<file path="src/rtl/if_fetch_stage_if.sv">
// Fetch-stage bus bundle: hazard/redirect controls in, instruction memory
// port out/in, and the IF/ID pipeline register contents out.
interface if_fetch_stage_if;
    // control from hazard unit, ID stage and exception unit
    logic        stall;
    logic        branch_taken;
    logic [31:0] branch_target;
    logic        flush;
    logic [31:0] flush_pc;
    // instruction memory port
    logic        inst_ce;
    logic [31:0] inst_addr;
    logic [31:0] inst_data;
    // IF/ID pipeline register
    logic [31:0] id_pc;
    logic [31:0] id_inst;
    logic        id_valid;
    logic        id_adel;

    // fetch stage side
    modport master (
        input  stall, branch_taken, branch_target, flush, flush_pc,
        output inst_ce, inst_addr,
        input  inst_data,
        output id_pc, id_inst, id_valid, id_adel
    );

    // surrounding pipeline / memory side
    modport slave (
        output stall, branch_taken, branch_target, flush, flush_pc,
        input  inst_ce, inst_addr,
        output inst_data,
        input  id_pc, id_inst, id_valid, id_adel
    );
endinterface

</file>
<file path="src/rtl/if_fetch_stage.sv">
// MIPS instruction-fetch stage: owns the PC, drives the instruction memory,
// and registers the fetched word into IF/ID. Branches redirect after the
// delay slot; flush restarts fetch; misaligned PCs produce an AdEL entry.
module if_fetch_stage #(
    parameter logic [31:0] RESET_PC = 32'h0000_0000,
    parameter logic [31:0] NOP_WORD = 32'h0000_0000
) (
    input  logic              clk,
    input  logic              rst_n,
    if_fetch_stage_if.master  bus
);

    logic [31:0] pc_reg,       pc_next;
    logic        ce_reg,       ce_next;
    logic [31:0] id_pc_reg,    id_pc_next;
    logic [31:0] id_inst_reg,  id_inst_next;
    logic        id_valid_reg, id_valid_next;
    logic        id_adel_reg,  id_adel_next;
    logic        pc_aligned;

    assign pc_aligned    = (pc_reg[1:0] == 2'b00);

    // memory is never enabled for a misaligned PC or before startup
    assign bus.inst_addr = pc_reg;
    assign bus.inst_ce   = ce_reg & pc_aligned;

    assign bus.id_pc     = id_pc_reg;
    assign bus.id_inst   = id_inst_reg;
    assign bus.id_valid  = id_valid_reg;
    assign bus.id_adel   = id_adel_reg;

    // next-state selection: flush > stall > startup > branch > sequential
    always_comb begin
        pc_next       = pc_reg;
        ce_next       = ce_reg;
        id_pc_next    = id_pc_reg;
        id_inst_next  = id_inst_reg;
        id_valid_next = id_valid_reg;
        id_adel_next  = id_adel_reg;

        if (bus.flush) begin
            pc_next       = bus.flush_pc;
            ce_next       = 1'b1;
            id_pc_next    = 32'h0;
            id_inst_next  = NOP_WORD;
            id_valid_next = 1'b0;
            id_adel_next  = 1'b0;
        end else if (bus.stall) begin
            // hold everything; a pending branch stays in ID and is re-presented
        end else if (!ce_reg) begin
            // startup cycle: enable fetch, PC stays at the reset vector
            ce_next       = 1'b1;
            pc_next       = RESET_PC;
            id_pc_next    = 32'h0;
            id_inst_next  = NOP_WORD;
            id_valid_next = 1'b0;
            id_adel_next  = 1'b0;
        end else begin
            // the word fetched now is captured even on a branch (delay slot)
            id_pc_next    = pc_reg;
            id_valid_next = 1'b1;
            if (pc_aligned) begin
                id_inst_next = bus.inst_data;
                id_adel_next = 1'b0;
            end else begin
                id_inst_next = NOP_WORD;
                id_adel_next = 1'b1;
            end
            pc_next = bus.branch_taken ? bus.branch_target : (pc_reg + 32'd4);
        end
    end

    // state registers with asynchronous active-low reset
    always_ff @(posedge clk or negedge rst_n) begin
        if (!rst_n) begin
            pc_reg       <= RESET_PC;
            ce_reg       <= 1'b0;
            id_pc_reg    <= 32'h0;
            id_inst_reg  <= NOP_WORD;
            id_valid_reg <= 1'b0;
            id_adel_reg  <= 1'b0;
        end else begin
            pc_reg       <= pc_next;
            ce_reg       <= ce_next;
            id_pc_reg    <= id_pc_next;
            id_inst_reg  <= id_inst_next;
            id_valid_reg <= id_valid_next;
            id_adel_reg  <= id_adel_next;
        end
    end

endmodule

</file>
<file path="src/flat_wrapper.sv">
// flat-port wrapper written by rule: the top's interface ports become plain ports
module if_fetch_stage_flat 
#(
    parameter logic [31:0] RESET_PC = 32'h0000_0000,
    parameter logic [31:0] NOP_WORD = 32'h0000_0000
)
  (clk, rst_n, bus_stall, bus_branch_taken, bus_branch_target, bus_flush, bus_flush_pc, bus_inst_ce, bus_inst_addr, bus_inst_data, bus_id_pc, bus_id_inst, bus_id_valid, bus_id_adel);
  if_fetch_stage_if bus_i ();
  input  logic clk;
  input  logic rst_n;
  input wire logic [$bits(bus_i.stall)-1:0] bus_stall;
  input wire logic [$bits(bus_i.branch_taken)-1:0] bus_branch_taken;
  input wire logic [$bits(bus_i.branch_target)-1:0] bus_branch_target;
  input wire logic [$bits(bus_i.flush)-1:0] bus_flush;
  input wire logic [$bits(bus_i.flush_pc)-1:0] bus_flush_pc;
  output wire logic [$bits(bus_i.inst_ce)-1:0] bus_inst_ce;
  output wire logic [$bits(bus_i.inst_addr)-1:0] bus_inst_addr;
  input wire logic [$bits(bus_i.inst_data)-1:0] bus_inst_data;
  output wire logic [$bits(bus_i.id_pc)-1:0] bus_id_pc;
  output wire logic [$bits(bus_i.id_inst)-1:0] bus_id_inst;
  output wire logic [$bits(bus_i.id_valid)-1:0] bus_id_valid;
  output wire logic [$bits(bus_i.id_adel)-1:0] bus_id_adel;
  assign bus_i.stall = bus_stall;
  assign bus_i.branch_taken = bus_branch_taken;
  assign bus_i.branch_target = bus_branch_target;
  assign bus_i.flush = bus_flush;
  assign bus_i.flush_pc = bus_flush_pc;
  assign bus_inst_ce = bus_i.inst_ce;
  assign bus_inst_addr = bus_i.inst_addr;
  assign bus_i.inst_data = bus_inst_data;
  assign bus_id_pc = bus_i.id_pc;
  assign bus_id_inst = bus_i.id_inst;
  assign bus_id_valid = bus_i.id_valid;
  assign bus_id_adel = bus_i.id_adel;
  if_fetch_stage #(.RESET_PC(RESET_PC), .NOP_WORD(NOP_WORD)) u_core (.clk(clk), .rst_n(rst_n), .bus(bus_i));
endmodule
</file>
<file path="config.mk">
export PLATFORM = ihp-sg13g2
export DESIGN_NAME = if_fetch_stage_flat
export DESIGN_NICKNAME = d
export VERILOG_FILES = /design/src/rtl/if_fetch_stage_if.sv /design/src/rtl/if_fetch_stage.sv /design/src/flat_wrapper.sv
export SDC_FILE = /design/constraint.sdc
export NUM_CORES = 1
export LEC_CHECK = 0
export BUFFER_PORTS_ARGS = -buffer_cell sg13g2_buf_4
export CAP_MARGIN = 10
export CORE_MARGIN = 18
export CORE_UTILIZATION = 52
export CTS_BUF_LIST = sg13g2_buf_8
export CTS_CLUSTER_DIAMETER = 40
export DETAILED_ROUTE_END_ITERATION = 10
export GPL_TIMING_DRIVEN = 0
export HOLD_SLACK_MARGIN = 0.05
export PLACE_DENSITY = 0.82
export SLEW_MARGIN = 20
export SYNTH_ARGS = -nofsm -noshare
export SYNTH_HDL_FRONTEND = slang
export SYNTH_SLANG_ARGS = --single-unit
</file>
<file path="constraint.sdc">
create_clock -name clk -period 2.5 [get_ports clk]
set_input_delay 0.125 -clock clk [delete_from_list [all_inputs] [get_ports clk]]
set_output_delay 0.125 -clock clk [all_outputs]
set_load 0.1 [all_outputs]
</file>
<file path="ihp-sg13g2_excerpts/config.mk">
# Excerpt of ihp-sg13g2/config.mk
# The design's config.mk overrides what is set with ?=.
export DONT_USE_CELLS += \
sg13g2_lgcp_1 \
sg13g2_sighold \
sg13g2_slgcp_1 \
sg13g2_dfrbp_2
export IO_PLACER_V ?= Metal2
export IO_PLACER_H ?= Metal3
export MIN_ROUTING_LAYER    ?= Metal2
export MAX_ROUTING_LAYER    ?= Metal5
</file>
<file path="ihp-sg13g2_excerpts/tech.lef">
# Excerpt of ihp-sg13g2/lef/sg13g2_tech.lef
LAYER Metal1
  TYPE ROUTING ;
  DIRECTION HORIZONTAL ;
  PITCH 0.42 ;
  WIDTH 0.16 ;
END Metal1
LAYER Metal2
  TYPE ROUTING ;
  DIRECTION VERTICAL ;
  PITCH 0.48 ;
  WIDTH 0.20 ;
END Metal2
LAYER Metal3
  TYPE ROUTING ;
  DIRECTION HORIZONTAL ;
  PITCH 0.42 ;
  WIDTH 0.20 ;
END Metal3
LAYER Metal4
  TYPE ROUTING ;
  DIRECTION VERTICAL ;
  PITCH 0.48 ;
  WIDTH 0.20 ;
END Metal4
LAYER Metal5
  TYPE ROUTING ;
  DIRECTION HORIZONTAL ;
  PITCH 0.42 ;
  WIDTH 0.20 ;
END Metal5
# Excerpt of ihp-sg13g2/lef/sg13g2_stdcell.lef
SITE CoreSite
  CLASS CORE ;
  SIZE 0.48 BY 3.78 ;
END CoreSite
</file>
<file path="ihp-sg13g2_excerpts/setRC.tcl">
# Excerpt of ihp-sg13g2/setRC.tcl
# Resistance in kohm and capacitance in pF, per um of wire. Final timing uses extracted values instead.
set_layer_rc -layer Metal2 -resistance 2.53519E-03 -capacitance 1.69121E-04
set_layer_rc -layer Metal3 -resistance 1.54329E-03 -capacitance 1.82832E-04
set_layer_rc -layer Metal4 -resistance 6.31424E-04 -capacitance 1.66454E-04
set_layer_rc -layer Metal5 -resistance 6.84051E-04 -capacitance 8.57431E-05
set_wire_rc -signal -resistance 2.07259E-03 -capacitance 1.73072E-04
set_wire_rc -clock -resistance 2.48603E-03 -capacitance 1.44812E-04
</file>
<file path="ihp-sg13g2_excerpts/cells.lib">
/* Parts of the Liberty data used for synthesis and timing (excerpt, values as in the source). It
   holds, for a selection of cell families, the type with the most instances after synthesis of the
   first run. Some cells of the worst setup path after layout of the first run are included. Some of
   that path's arcs have their delay table, with only the index points near the path's slews and
   loads. Further tables are examples, with their first few index points only. Everything else is
   left out. */
/* ihp-sg13g2/lib/sg13g2_stdcell_typ_1p20V_25C.lib */
library (sg13g2_stdcell_typ_1p20V_25C) {
  delay_model : table_lookup;
  capacitive_load_unit (1,pf);
  leakage_power_unit : "1pW";
  time_unit : "1ns";
  voltage_unit : "1V";
  nom_temperature : 25;
  nom_voltage : 1.2;
  operating_conditions (sg13g2_stdcell_typ_1p20V_25C) {
    process : 1;
    temperature : 25;
    voltage : 1.2;
  }
  lu_table_template (TIMING_DELAY_7x7ds1) {
    variable_1 : input_net_transition;
    variable_2 : total_output_net_capacitance;
  }
  power_lut_template (passive_POWER_7x1ds1) {
    variable_1 : input_transition_time;
  }
  cell (sg13g2_a22oi_1) {
    area : 10.8486;
    cell_leakage_power : 138.865;
    pin (Y) {
      direction : "output";
      function : "!((A1*A2)+(B1*B2))";
    }
    pin (A1) {
      direction : "input";
      capacitance : 0.00310361;
      rise_capacitance : 0.00308057;
      fall_capacitance : 0.00312665;
    }
    pin (A2) {
      direction : "input";
      capacitance : 0.00309569;
      rise_capacitance : 0.00314706;
      fall_capacitance : 0.00304433;
    }
    pin (B1) {
      direction : "input";
      capacitance : 0.00303787;
      rise_capacitance : 0.00317505;
      fall_capacitance : 0.0029007;
    }
    pin (B2) {
      direction : "input";
      capacitance : 0.00301539;
      rise_capacitance : 0.00307879;
      fall_capacitance : 0.002952;
    }
  }
  cell (sg13g2_buf_4) {
    area : 14.5152;
    pin (X) {
      direction : "output";
      function : "A";
      timing () {
        related_pin : "A";
        timing_sense : positive_unate;
        timing_type : combinational;
        cell_fall (TIMING_DELAY_7x7ds1) {
          index_1 ("0.0186, 0.0966, 0.174");
          index_2 ("0.001, 0.0936");
          values ( \
            "0.0624446, 0.126646", \
            "0.0998451, 0.165055", \
            "0.124525, 0.191821" \
          );
        }
      }
    }
    pin (A) {
      direction : "input";
      capacitance : 0.00370215;
      rise_capacitance : 0.0038592;
      fall_capacitance : 0.00354511;
    }
  }
  cell (sg13g2_dfrbpq_1) {
    area : 48.9888;
    cell_leakage_power : 510.516;
    pin (Q) {
      direction : "output";
      function : "IQ";
      timing () {
        related_pin : "CLK";
        timing_sense : non_unate;
        timing_type : rising_edge;
        cell_rise (TIMING_DELAY_7x7ds1) {
          index_1 ("0.0186, 0.0966");
          index_2 ("0.001, 0.0234");
          values ( \
            "0.156312, 0.221556", \
            "0.193883, 0.259702" \
          );
        }
      }
    }
    pin (CLK) {
      direction : "input";
      capacitance : 0.00276968;
      rise_capacitance : 0.00296935;
      fall_capacitance : 0.00253673;
      internal_power () {
        rise_power (passive_POWER_7x1ds1) {
          index_1 ("0.0186, 0.0966");
          values ( \
            "0.0110468, 0.0106605" \
          );
        }
      }
    }
    pin (D) {
      direction : "input";
      capacitance : 0.00141962;
      rise_capacitance : 0.00140953;
      fall_capacitance : 0.00142972;
    }
    pin (RESET_B) {
      direction : "input";
      capacitance : 0.00508666;
      rise_capacitance : 0.00509659;
      fall_capacitance : 0.00507838;
    }
    ff (IQ,IQN) {
      clear : "RESET_B'";
      clocked_on : "CLK";
      next_state : "D";
    }
  }
  cell (sg13g2_inv_1) {
    area : 5.4432;
    cell_leakage_power : 63.0032;
    pin (Y) {
      direction : "output";
      function : "!(A)";
    }
    pin (A) {
      direction : "input";
      capacitance : 0.00286745;
      rise_capacitance : 0.0029192;
      fall_capacitance : 0.00281571;
    }
  }
  cell (sg13g2_nor3_1) {
    area : 9.072;
    pin (Y) {
      direction : "output";
      function : "!(A+B+C)";
      timing () {
        related_pin : "B";
        timing_sense : negative_unate;
        timing_type : combinational;
        cell_rise (TIMING_DELAY_7x7ds1) {
          index_1 ("0.0966, 0.174");
          index_2 ("0.001, 0.0234");
          values ( \
            "0.0964829, 0.298894", \
            "0.112423, 0.325133" \
          );
        }
      }
    }
    pin (A) {
      direction : "input";
      capacitance : 0.00301098;
      rise_capacitance : 0.00297013;
      fall_capacitance : 0.00305182;
    }
    pin (B) {
      direction : "input";
      capacitance : 0.00302226;
      rise_capacitance : 0.00301265;
      fall_capacitance : 0.00303188;
    }
    pin (C) {
      direction : "input";
      capacitance : 0.00289876;
      rise_capacitance : 0.00297618;
      fall_capacitance : 0.00282134;
    }
  }
  cell (sg13g2_or4_1) {
    area : 14.5152;
    pin (X) {
      direction : "output";
      function : "(A+B+C+D)";
      timing () {
        related_pin : "A";
        timing_sense : positive_unate;
        timing_type : combinational;
        cell_fall (TIMING_DELAY_7x7ds1) {
          index_1 ("0.0186, 0.0966");
          index_2 ("0.001, 0.0234");
          values ( \
            "0.186325, 0.273292", \
            "0.21251, 0.299456" \
          );
        }
      }
    }
    pin (A) {
      direction : "input";
      capacitance : 0.00258785;
      rise_capacitance : 0.00260102;
      fall_capacitance : 0.00257468;
    }
    pin (B) {
      direction : "input";
      capacitance : 0.00249715;
      rise_capacitance : 0.00253225;
      fall_capacitance : 0.00246206;
    }
    pin (C) {
      direction : "input";
      capacitance : 0.00246439;
      rise_capacitance : 0.00251537;
      fall_capacitance : 0.00241342;
    }
    pin (D) {
      direction : "input";
      capacitance : 0.00238229;
      rise_capacitance : 0.00248657;
      fall_capacitance : 0.00227801;
    }
  }
  cell (sg13g2_xnor2_1) {
    area : 14.5152;
    pin (Y) {
      direction : "output";
      function : "!(A^B)";
      timing () {
        related_pin : "B";
        timing_sense : non_unate;
        timing_type : combinational;
        cell_fall (TIMING_DELAY_7x7ds1) {
          index_1 ("0.0966, 0.174");
          index_2 ("0.001, 0.0234");
          values ( \
            "0.0675306, 0.173567", \
            "0.0833229, 0.204682" \
          );
        }
      }
    }
    pin (A) {
      direction : "input";
      capacitance : 0.00562179;
      rise_capacitance : 0.00565498;
      fall_capacitance : 0.0055886;
    }
    pin (B) {
      direction : "input";
      capacitance : 0.00508831;
      rise_capacitance : 0.00510961;
      fall_capacitance : 0.00506701;
    }
  }
}
</file>
# --- Use of the excerpt's cells after synthesis of the first run ---
synth_cells_by_type:
  columns: ["lib_cell", "n", "area_um2"]
  rows:
  - ["dfrbpq_1", 99, 4849.9]
  - ["a22oi_1", 77, 835.3]
  - ["inv_1", 77, 419.1]
  - ["xnor2_1", 19, 275.8]
  - ["nor3_1", 13, 117.9]
  - ["buf_4", 6, 87.1]
  - ["or4_1", 2, 29.0]
  - ["types not in the excerpt (23)", 205, 2014.0]
  - ["total", 498, 8628.2]

# --- Worst setup path after layout of the first run, arc by arc ---
# Loads are pin plus wire capacitance. Wire resistance can move a delay away from a plain table lookup.
layout_path_start:
  path_type: "flip-flop to flip-flop"
  launch_clock_arrival_ns: 0.2258
layout_arcs:
  columns: ["lib_cell", "arc", "edges", "input_wire_delay_ns", "input_transition_ns", "output_load_pF", "arc_delay_ns"]
  rows:
  - ["dfrbpq_1", "CLK -> Q", "rise -> rise", 0.0000, 0.0337, 0.0185, 0.2144]
  - ["buf_8", "A -> X", "rise -> rise", 0.0004, 0.0827, 0.0316, 0.0989]
  - ["nand4_1", "C -> Y", "rise -> fall", 0.0007, 0.0311, 0.0072, 0.1329]
  - ["buf_4", "A -> X", "fall -> fall", 0.0001, 0.1253, 0.0334, 0.1318]
  - ["or4_1", "A -> X", "fall -> fall", 0.0007, 0.0419, 0.0097, 0.2279]
  - ["buf_4", "A -> X", "fall -> fall", 0.0002, 0.0619, 0.0255, 0.1003]
  - ["buf_8", "A -> X", "fall -> fall", 0.0001, 0.0342, 0.0120, 0.0744]
  - ["buf_1", "A -> X", "fall -> fall", 0.0001, 0.0206, 0.0441, 0.1548]
  - ["nor3_1", "B -> Y", "fall -> rise", 0.0006, 0.1411, 0.0068, 0.1598]
  - ["xnor2_1", "B -> Y", "rise -> fall", 0.0000, 0.1298, 0.0057, 0.0979]
  - ["o21ai_1", "A2 -> Y", "fall -> rise", 0.0000, 0.0611, 0.0046, 0.1007]
layout_capture:
  arrival_time_ns: 1.7226
  t_required_ns: 2.5930
  path_slack_ns: 0.8703

==> flow_summary.ini, run 1 <==
[route]
vias = 4645
drc = 0
first_pass_iters = 4
drt-wirelength-per-cell_um = 30.6
wl_um = 23700
final_antenna_net_count = 0
avgViaCountPerCell = 6.02
first_iter_violations = 377

[floorplanning]
die_w_um = 165
initial_core_util = 0.540
num_rows = 33
dieArea_um2 = 27200
tap_cells = 0
die_height_um = 165
num_io_pins = 200
core_um2 = 16000

[sta]
max_freq_mhz = 614
hold_violations = 0
relSlewSlack = 0.874
rsz0062_at_grt = false
maxSlewViolCount = 0
drv_fanout = 1
period_share = 0.652
setup_tns_ns = 0
skew_ns = 0.00344
period_needed_ns = 1.63
final-setup-viol-count = 0
tightestPinTransition_ns = 0.317

[global_routing]
grt_usage = 0.117
grt_pass1_wl_um = 35300
grt_pass1_vias = 4827
gr-total-overflow = 0
gr-max-usage-layer = Metal2
grt_max_degree = 17
antenna_found_initial = 0
gr-usage-metal4 = 0.00288
metal3_usage = 0.186
use_metal2 = 0.294

[cells_and_area]
layout.nets = 862
final_cell_mix = 204 x buf_4, 99 x dfrbpq_1, 90 x inv_1, 77 x a22oi_1, 71 x buf_1
seqCellArea_um2 = 4850
multi_input_area_um2 = 2930
diodes = 0
nFillCells = 674
fin_util = 0.770
fin_cells = 772
area_growth_pct = 42.6
final_common_cell = buf_4
drive_above_1_share = 0.310

[outcome]
status = complete, but fails checks
violations = fanout limit

[clock_network]
holdBufCountCts = 0
insertion_delay_ns = 0.23
numClockSinks = 99
h-tree-depth = 4
cts_buffer_depth = 2
cts_buffers = 17
cts_tree = done
post-cts-setup-buffers = 0
clk_pin_slew_ns = 0.04
cts_resized = 0
cts_root_buf = buf_8

[critical_path]
critPathLaunchType = flip-flop
crit_arrival_ns = 1.72
cp.required_ns = 2.59
crit_type = flip-flop to flip-flop
endpoint_kind = flip-flop
crit_path_max_fanout = 8

[pwr]
p_int_mw = 3.05
power.net_switching_mw = 1.06
power_frac_comb = 0.209
p_per_area_nw_per_um2 = 334
sw_frac_of_total = 0.258
p_clk_frac = 0.224
seqPwrFrac = 0.567
max-vdd-ir-drop_v = 0.00337
cellLeakagePower_nw = 335

[yosys]
synth.distinct_cells = 30
ys.flop_type = dfrbpq_1
avgSynthCellArea_um2 = 17.3
synth_area_um2 = 8630
yosysSeqAreaShare = 0.562
synthCells = 498
yosysWarnings = 1
synth_nets = 599
synth.ff_latch_count = 99

[placed_design]
gp_congestion = 0.597
dp_hpwl_um = 19600
numPortBuffers = 198
place_inst = 742

[run]
maxCapViolations = 0

[worst_hold_path]
hold_path.class = input port to flip-flop
power by group through the flow:
stage	Sequential (mW)	Clock, mW	Combinational (mW)
2_1_floorplan	2.71	0	0.172
3_3_place_gp	2.35	0	0.830
3_5_place_dp	2.35	0	0.862
4_1_cts	2.33	0.932	0.864
5_1_grt	2.34	0.995	0.901
6_report	2.33	0.920	0.861
routing by layer:
| layer | share of wire | wire [um] | vias up |
|---|---|---|---|
| Metal5 | 0 | 0 | - |
| Metal4 | 0.050 | 1170 | 0 |
| Metal3 | 0.46 | 10800 | 167 |
| Metal2 | 0.49 | 11700 | 2130 |
| Metal1 | - | - | 2348 |
cell usage after synthesis (4+ instances only):
| cell | instances | share of area |
|---|---|---|
| nor2_1 | 16 | 0.013 |
| xnor2_1 | 19 | 0.032 |
| nand4_1 | 9 | 0.011 |
| nand2b_1 | 4 | 0.0042 |
| dfrbpq_1 | 99 | 0.56 |
| a21oi_1 | 13 | 0.014 |
| nor3_1 | 13 | 0.014 |
| buf_2 | 10 | 0.011 |
| and2_1 | 20 | 0.021 |
| a21o_1 | 5 | 0.0074 |
| nand3_1 | 10 | 0.011 |
| a22oi_1 | 77 | 0.097 |
| buf_1 | 25 | 0.021 |
| nand2_1 | 20 | 0.017 |
| o21ai_1 | 33 | 0.035 |
| inv_1 | 77 | 0.049 |
| buf_4 | 6 | 0.010 |
| a221oi_1 | 17 | 0.029 |
kinds of logic (layout without fill, tap and decap cells):
kind of cell / Yosys count / in the layout / share of synthesized area
flip-flops: 99 / 99 / 0.562
buffers and inverters: 121 / 395 / 0.0984
multiplexers: 1 / 1 / 0.00210
AND/OR/NAND/NOR: 110 / 110 / 0.119
AO/OA/AOI/OAI: 145 / 145 / 0.181
XOR/XNOR: 22 / 22 / 0.0370
metrics by stage:
stage / setup WS, ns / hold slack (ns) / cell area (um^2) / total power, mW
CTS: 0.871 / 0.0533 / 12300 / 4.13
global placement: 1.06 / 0.277 / 11500 / 3.18
global route: 0.784 / 0.0524 / 12300 / 4.24
detailed placement: 0.771 / 0.286 / 11800 / 3.21
floorplan: 0.816 / 0.222 / 8630 / 2.88
finish: 0.870 / 0.0706 / 12300 / 4.11
cell type report:
class / count / area share
inverters: 77 / 0.0340
flip-flops and latches: 99 / 0.394
plain buffers: 44 / 0.0349
multi-input cells: 278 / 0.238
clock buffers: 17 / 0.0326
repair buffers: 244 / 0.261
clock inverters: 13 / 0.00575
critical path, cell delays in order, from the launching register on:
cell	delay (ns)
dfrbpq_1	0.21
buf_8	0.10
nand4_1	0.13
buf_4	0.13
or4_1	0.23
buf_4	0.10
buf_8	0.07
buf_1	0.15
nor3_1	0.16
xnor2_1	0.10
o21ai_1	0.10
path summary, 6_finish.rpt:
| check | from | endpoint | slack, ns | cells after the start |
|---|---|---|---|---|
| min in group asynchronous | rst_n | u_core.bus.inst_addr[20]$_DFFE_PN0P_ | 0.26 | 2 |
| min | bus_flush_pc[6] | u_core.bus.inst_addr[6]$_DFFE_PN0P_ | 0.07 | 3 |
| max | u_core.bus.inst_addr[3]$_DFFE_PN0P_ | u_core.bus.inst_addr[30]$_DFFE_PN0P_ | 0.87 | 10 |
| max reg2reg | u_core.bus.inst_addr[3]$_DFFE_PN0P_ | u_core.bus.inst_addr[30]$_DFFE_PN0P_ | 0.87 | 10 |
| min reg2reg | u_core.bus.id_adel$_DFFE_PN0P_ | u_core.bus.id_adel$_DFFE_PN0P_ | 0.29 | 2 |
| max in group asynchronous | rst_n | u_core.bus.id_inst[4]$_DFFE_PN0P_ | 1.51 | 5 |
(Power assumes the default switching activity.)
==> inputs of run 2 (changes only) <==
--- a/config.mk
+++ b/config.mk
@@ -8,13 +8,13 @@
 export BUFFER_PORTS_ARGS = -buffer_cell sg13g2_buf_4
 export CAP_MARGIN = 10
 export CORE_MARGIN = 18
-export CORE_UTILIZATION = 52
+export CORE_UTILIZATION = 46
 export CTS_BUF_LIST = sg13g2_buf_8
 export CTS_CLUSTER_DIAMETER = 40
 export DETAILED_ROUTE_END_ITERATION = 10
 export GPL_TIMING_DRIVEN = 0
 export HOLD_SLACK_MARGIN = 0.05
-export PLACE_DENSITY = 0.82
+export PLACE_DENSITY = 0.77
 export SLEW_MARGIN = 20
 export SYNTH_ARGS = -nofsm -noshare
 export SYNTH_HDL_FRONTEND = slang
==> constraint.sdc (replaced) <==
create_clock -name clk -period 1.3 [get_ports clk]
set_input_delay 0.065 -clock clk [delete_from_list [all_inputs] [get_ports clk]]
set_output_delay 0.065 -clock clk [all_outputs]
set_load 0.1 [all_outputs]
==> run 2 against run 1 <==
Net effect:
- the flow finishes with violations (fanout limit, setup timing)
- routed wire length is 19% higher
- clock skew is 0.0015 ns higher
- design area is 11% higher
- sequential share of layout area is 3.6 points lower
- critical path type unchanged
- highest routed layer unchanged
- clock power is 100% higher
- cell count is 11% higher
- non-clock buffer count is 82 higher
- sequential power is 93% higher
- sequential cell count stayed put
- clock-buffer cell count stayed put
==> flow_summary.ini, run 2 (synthesis gave the netlist of run 1 again) <==
[critical_path]
cp.required_ns = 1.41
critical_path.most_common_cell = buf_16
cpPeakStageDelay_ns = 0.21
critPathLaunchType = flip-flop
crit_arrival_ns = 1.54
crit_type = flip-flop to flip-flop
r2r_cells = 10
crit_path_cell_trace = nand4_1 > buf_4 > or4_1 > buf_8 > buf_16 > buf_16 > buf_1 > nor3_2 > xnor2_1 > o21ai_1
reg2reg_to = u_core.bus.inst_addr[19]$_DFFE_PN0P_
regToRegSetupSlack_ns = -0.13
crit_buf_inv = 5
crit_slowest_cell = dfrbpq_2
endpoint_kind = flip-flop
crit_start = u_core.bus.inst_addr[5]$_DFFE_PN0P_
path_delay_family = buffers and inverters
rr_startpoint = u_core.bus.inst_addr[5]$_DFFE_PN0P_
crit_path_max_fanout = 7

[global_routing]
grt_usage = 0.125
grt_pass1_vias = 5402
grt_pass1_wl_um = 42000
grt_max_degree = 17
antenna_found_initial = 0
gr-total-overflow = 0

[cells_and_area]
fin_area_um2 = 13600
diodes = 0
nFillCells = 765
layout.nets = 944
drive_above_1_share = 0.334
area_growth_pct = 58.0
final_cell_mix = 209 x buf_4, 91 x inv_1, 86 x buf_1, 83 x dfrbpq_1, 77 x a22oi_1
final_common_cell = buf_4

[route]
avgViaCountPerCell = 6.13
vias = 5245
first_iter_violations = 400
wl_um = 28100
first_pass_iters = 4
drc = 0
drt-wirelength-per-cell_um = 32.8
final_antenna_net_count = 0

[clock_network]
cts_buffers = 17
numClockSinks = 99
cts_root_buf = buf_8
h-tree-depth = 4
cts_tree = done
cts_buffer_depth = 2
clk_pin_slew_ns = 0.04
insertion_delay_ns = 0.23

[worst_hold_path]
hold_depth = 3
hp-start = bus_flush_pc[9]
worstHoldEndpoint = u_core.bus.inst_addr[9]$_DFFE_PN0P_
hold_path.class = input port to flip-flop

[outcome]
violations = fanout limit, setup timing
status = complete, but fails checks

[placed_design]
gp_congestion = 0.600
numPortBuffers = 198
dp_slack_ns = -0.469
placed_cell_area_um2 = 11900
dp_hpwl_um = 20000

[sta]
rsz0062_at_grt = true
max_freq_mhz = 698
skew_ns = 0.00490
period_needed_ns = 1.43
setup_slack_ns = -0.133
maxSlewViolCount = 0
setup_tns_ns = -0.969
hold_violations = 0
final-setup-viol-count = 15
holdWs_ns = 0.0568
drv_fanout = 1
relSlewSlack = 0.883
tightestPinTransition_ns = 0.292
period_share = 1.10

[pwr]
p_total_mw = 8.15
cellLeakagePower_nw = 445
max-vdd-ir-drop_v = 0.00916
p_per_area_nw_per_um2 = 598

[floorplanning]
die_height_um = 173
initial_core_util = 0.465
core_um2 = 18600
dieArea_um2 = 29900
tap_cells = 0
num_io_pins = 200
num_rows = 36
die_w_um = 173

[run]
maxCapViolations = 0
==> run 2: cell count changes in the layout (fill, tap and decap cells not counted), sizes merged <==
cell,delta
dlygate4sd3,+50
buf,+32
inv,+2
==> run 2: worst max path at each step <==
stage                                                end  cells after the start
floorplan           u_core.bus.inst_addr[24]$_DFFE_PN0P_                      9
global placement    u_core.bus.inst_addr[31]$_DFFE_PN0P_                      8
detailed placement  u_core.bus.inst_addr[30]$_DFFE_PN0P_                     11
CTS                 u_core.bus.inst_addr[24]$_DFFE_PN0P_                     10
global route        u_core.bus.inst_addr[19]$_DFFE_PN0P_                     10
finish              u_core.bus.inst_addr[19]$_DFFE_PN0P_                     10
==> run 2: stage by stage <==
step | util | cells
finish | 0.735 | 856
global route | 0.735 | 856
CTS | 0.724 | 839
detailed placement | 0.641 | 742
global placement | 0.623 | 696
floorplan | - | 498
==> run 2: worst reg2reg max path, stage by stage (launching register included) <==
cell	delay, ns
dfrbpq_2	0.21
nand4_1	0.14
buf_4	0.12
or4_1	0.20
buf_8	0.10
buf_16	0.07
buf_16	0.07
buf_1	0.09
nor3_2	0.11
xnor2_1	0.12
o21ai_1	0.08
==> run 2: area by class of cell <==
| type | count | area [um^2] | area share |
|---|---|---|---|
| timing repair buffer | 330 | 4410 | 0.324 |
| clock inverter | 15 | 81.6 | 0.00599 |
| sequential | 99 | 4880 | 0.358 |
| buffer | 40 | 417 | 0.0306 |
| multi-input combinational | 278 | 3020 | 0.221 |
| inverter | 77 | 421 | 0.0309 |
| clock buffer | 17 | 401 | 0.0294 |
==> run 2: where the power goes <==
| part | internal, mW | switching [mW] |
|---|---|---|
| sequential | 4.37 | 0.134 |
| combinational | 0.626 | 1.18 |
| clock | 0.990 | 0.845 |
| total | 5.98 | 2.16 |
==> run 2: routing by layer <==
layer	GRT usage	share of wire	wire length (um)
Metal3	0.183	0.42	11900
Metal4	0.00674	0.062	1730
Metal5	0	0	0
Metal2	0.328	0.51	14500
==> run 2: timing repair <==
action                                  4_1_cts  5_1_grt
endpoints found under the setup margin       63       60
pin swaps                                    14       25
hold buffers                                 48        2
setup buffers                                18       20
endpoints found under the hold margin        48        2
gates resized for setup                      29       18
gates cloned                                  0        0
==> inputs of run 3 (changes only) <==
--- a/config.mk
+++ b/config.mk
@@ -7,6 +7,7 @@
 export LEC_CHECK = 0
 export BUFFER_PORTS_ARGS = -buffer_cell sg13g2_buf_4
 export CAP_MARGIN = 10
+export CORE_ASPECT_RATIO = 0.5
 export CORE_MARGIN = 18
 export CORE_UTILIZATION = 46
 export CTS_BUF_LIST = sg13g2_buf_8
==> run 3 against run 2 <==
Net effect:
- the run still ends with fanout limit, setup timing unresolved
- clock skew fell by 0.0017 ns
- cell count fell by 0.47%
- die area rose by 2.0%
- clock-buffer cell count did not move
- fmax rose by 2.9%
==> flow_summary.ini, run 3 (synthesis gave the netlist of run 1 again) <==
[outcome]
status = complete, but fails checks
violations = fanout limit, setup timing

[run]
maxCapViolations = 0

[clock_network]
cts_tree = done
cts_buffers = 17
insertion_delay_ns = 0.23
cts_root_buf = buf_8
cts_buffer_depth = 2
h-tree-depth = 4
numClockSinks = 99
clk_pin_slew_ns = 0.03

[route]
wl_um = 26300
wl_metal4_um = 1100
route.metal3.wl_um = 10200
highest_layer = Metal5
vias = 5131
first_iter_violations = 529
drt-wirelength-per-cell_um = 30.9
wl_metal2_um = 15000
drc = 0
first_pass_iters = 5
final_antenna_net_count = 0
avgViaCountPerCell = 6.02

[critical_path]
cp.required_ns = 1.40
crit_start = u_core.bus.inst_addr[3]$_DFFE_PN0P_
reg2reg_to = u_core.bus.inst_addr[21]$_DFFE_PN0P_
crit_path_max_fanout = 7
crit_type = flip-flop to flip-flop
crit_arrival_ns = 1.49
regToRegSetupSlack_ns = -0.09
cp-endpoint = u_core.bus.inst_addr[21]$_DFFE_PN0P_
r2r_cells = 10
critPathLaunchType = flip-flop
endpoint_kind = flip-flop
rr_startpoint = u_core.bus.inst_addr[3]$_DFFE_PN0P_

[pwr]
p_per_area_nw_per_um2 = 598
max-vdd-ir-drop_v = 0.0133
p_total_mw = 8.10
cellLeakagePower_nw = 432

[placed_design]
dp_hpwl_um = 19800
gp_congestion = 0.542
numPortBuffers = 198

[cells_and_area]
drive_above_1_share = 0.333
final_common_cell = buf_4
final_cell_mix = 206 x buf_4, 92 x inv_1, 87 x buf_1, 78 x dfrbpq_1, 77 x a22oi_1
area_growth_pct = 57.1
diodes = 0
layout.nets = 940

[sta]
maxSlewViolCount = 0
tightestPinTransition_ns = 0.252
skew_ns = 0.00321
holdWs_ns = 0.0568
max_freq_mhz = 718
setup_tns_ns = -0.513
period_share = 1.07
hold_violations = 0
period_needed_ns = 1.39
final-setup-viol-count = 11
relSlewSlack = 0.899
setup_slack_ns = -0.0919
drv_fanout = 1
rsz0062_at_grt = true

[floorplanning]
die_height_um = 133
num_rows = 25
core_um2 = 18300
initial_core_util = 0.472
die_w_um = 230
dieArea_um2 = 30500
tap_cells = 0
num_io_pins = 200

[worst_hold_path]
hold_path.class = input port to flip-flop

[global_routing]
antenna_found_initial = 0
grt_usage = 0.113
grt_max_degree = 17
grt_pass1_wl_um = 39000
gr-total-overflow = 0
grt_pass1_vias = 5174
[run 3: cell type report]
cell class                      count  area [um^2]
Multi-Input combinational cell    278         3020
Clock buffer                       17          401
Inverter                           77          419
Sequential cell                    99         4890
Clock inverter                     15         81.6
Timing Repair Buffer              328         4350
Buffer                             38          394
Fill cell                         758         4720
[run 3: critical path, cell delays in order (launching register included)]
cell	delay [ns]
dfrbpq_2	0.20
nand4_1	0.12
buf_4	0.11
or4_1	0.19
buf_8	0.10
buf_16	0.07
buf_16	0.07
buf_1	0.08
nor4_2	0.11
xnor2_1	0.09
o21ai_1	0.10
[run 3: power breakdown]
part	internal (mW)	switching [mW]	total, mW
Sequential	4.37	0.136	4.51
Clock	0.989	0.823	1.81
Combinational	0.618	1.16	1.78
[run 3: worst min path at each step]
stage                          startpoint                                    to  slack (ns)  depth (start not counted)
finish              bus_branch_target[15]  u_core.bus.inst_addr[15]$_DFFE_PN0P_        0.06                          3
detailed placement      bus_inst_data[11]    u_core.bus.id_inst[11]$_DFFE_PN0P_        0.24                          3
CTS                 bus_branch_target[15]  u_core.bus.inst_addr[15]$_DFFE_PN0P_        0.05                          3
global placement         bus_inst_data[7]     u_core.bus.id_inst[7]$_DFFE_PN0P_        0.24                          3
global route        bus_branch_target[27]  u_core.bus.inst_addr[27]$_DFFE_PN0P_        0.05                          3
floorplan                           rst_n        u_core.bus.id_adel$_DFFE_PN0P_        0.16                          0
[run 3: routing by layer]
layer	vias up	global-route usage
Metal5	-	0
Metal4	5	0.00389
Metal3	185	0.161
Metal2	2436	0.306
Metal1	2505	-
[run 3: stage by stage]
step / instance area (um^2) / worst slack (ns) / std cells / utilization
floorplan: 8690 / -0.160 / 498 / -
CTS: 13400 / -0.122 / 839 / 0.733
global placement: 11600 / -0.0494 / 696 / 0.633
detailed placement: 11900 / -0.369 / 742 / 0.651
global route: 13600 / -0.173 / 852 / 0.742
finish: 13600 / -0.0919 / 852 / 0.742
[run 3: timing repair]
item | in CTS | in global routing
setup buffers | 18 | 19
hold buffers | 48 | 2
gates resized for setup | 22 | 21
setup endpoints to repair | 70 | 44
hold endpoints to repair | 48 | 2
pin swaps | 18 | 17
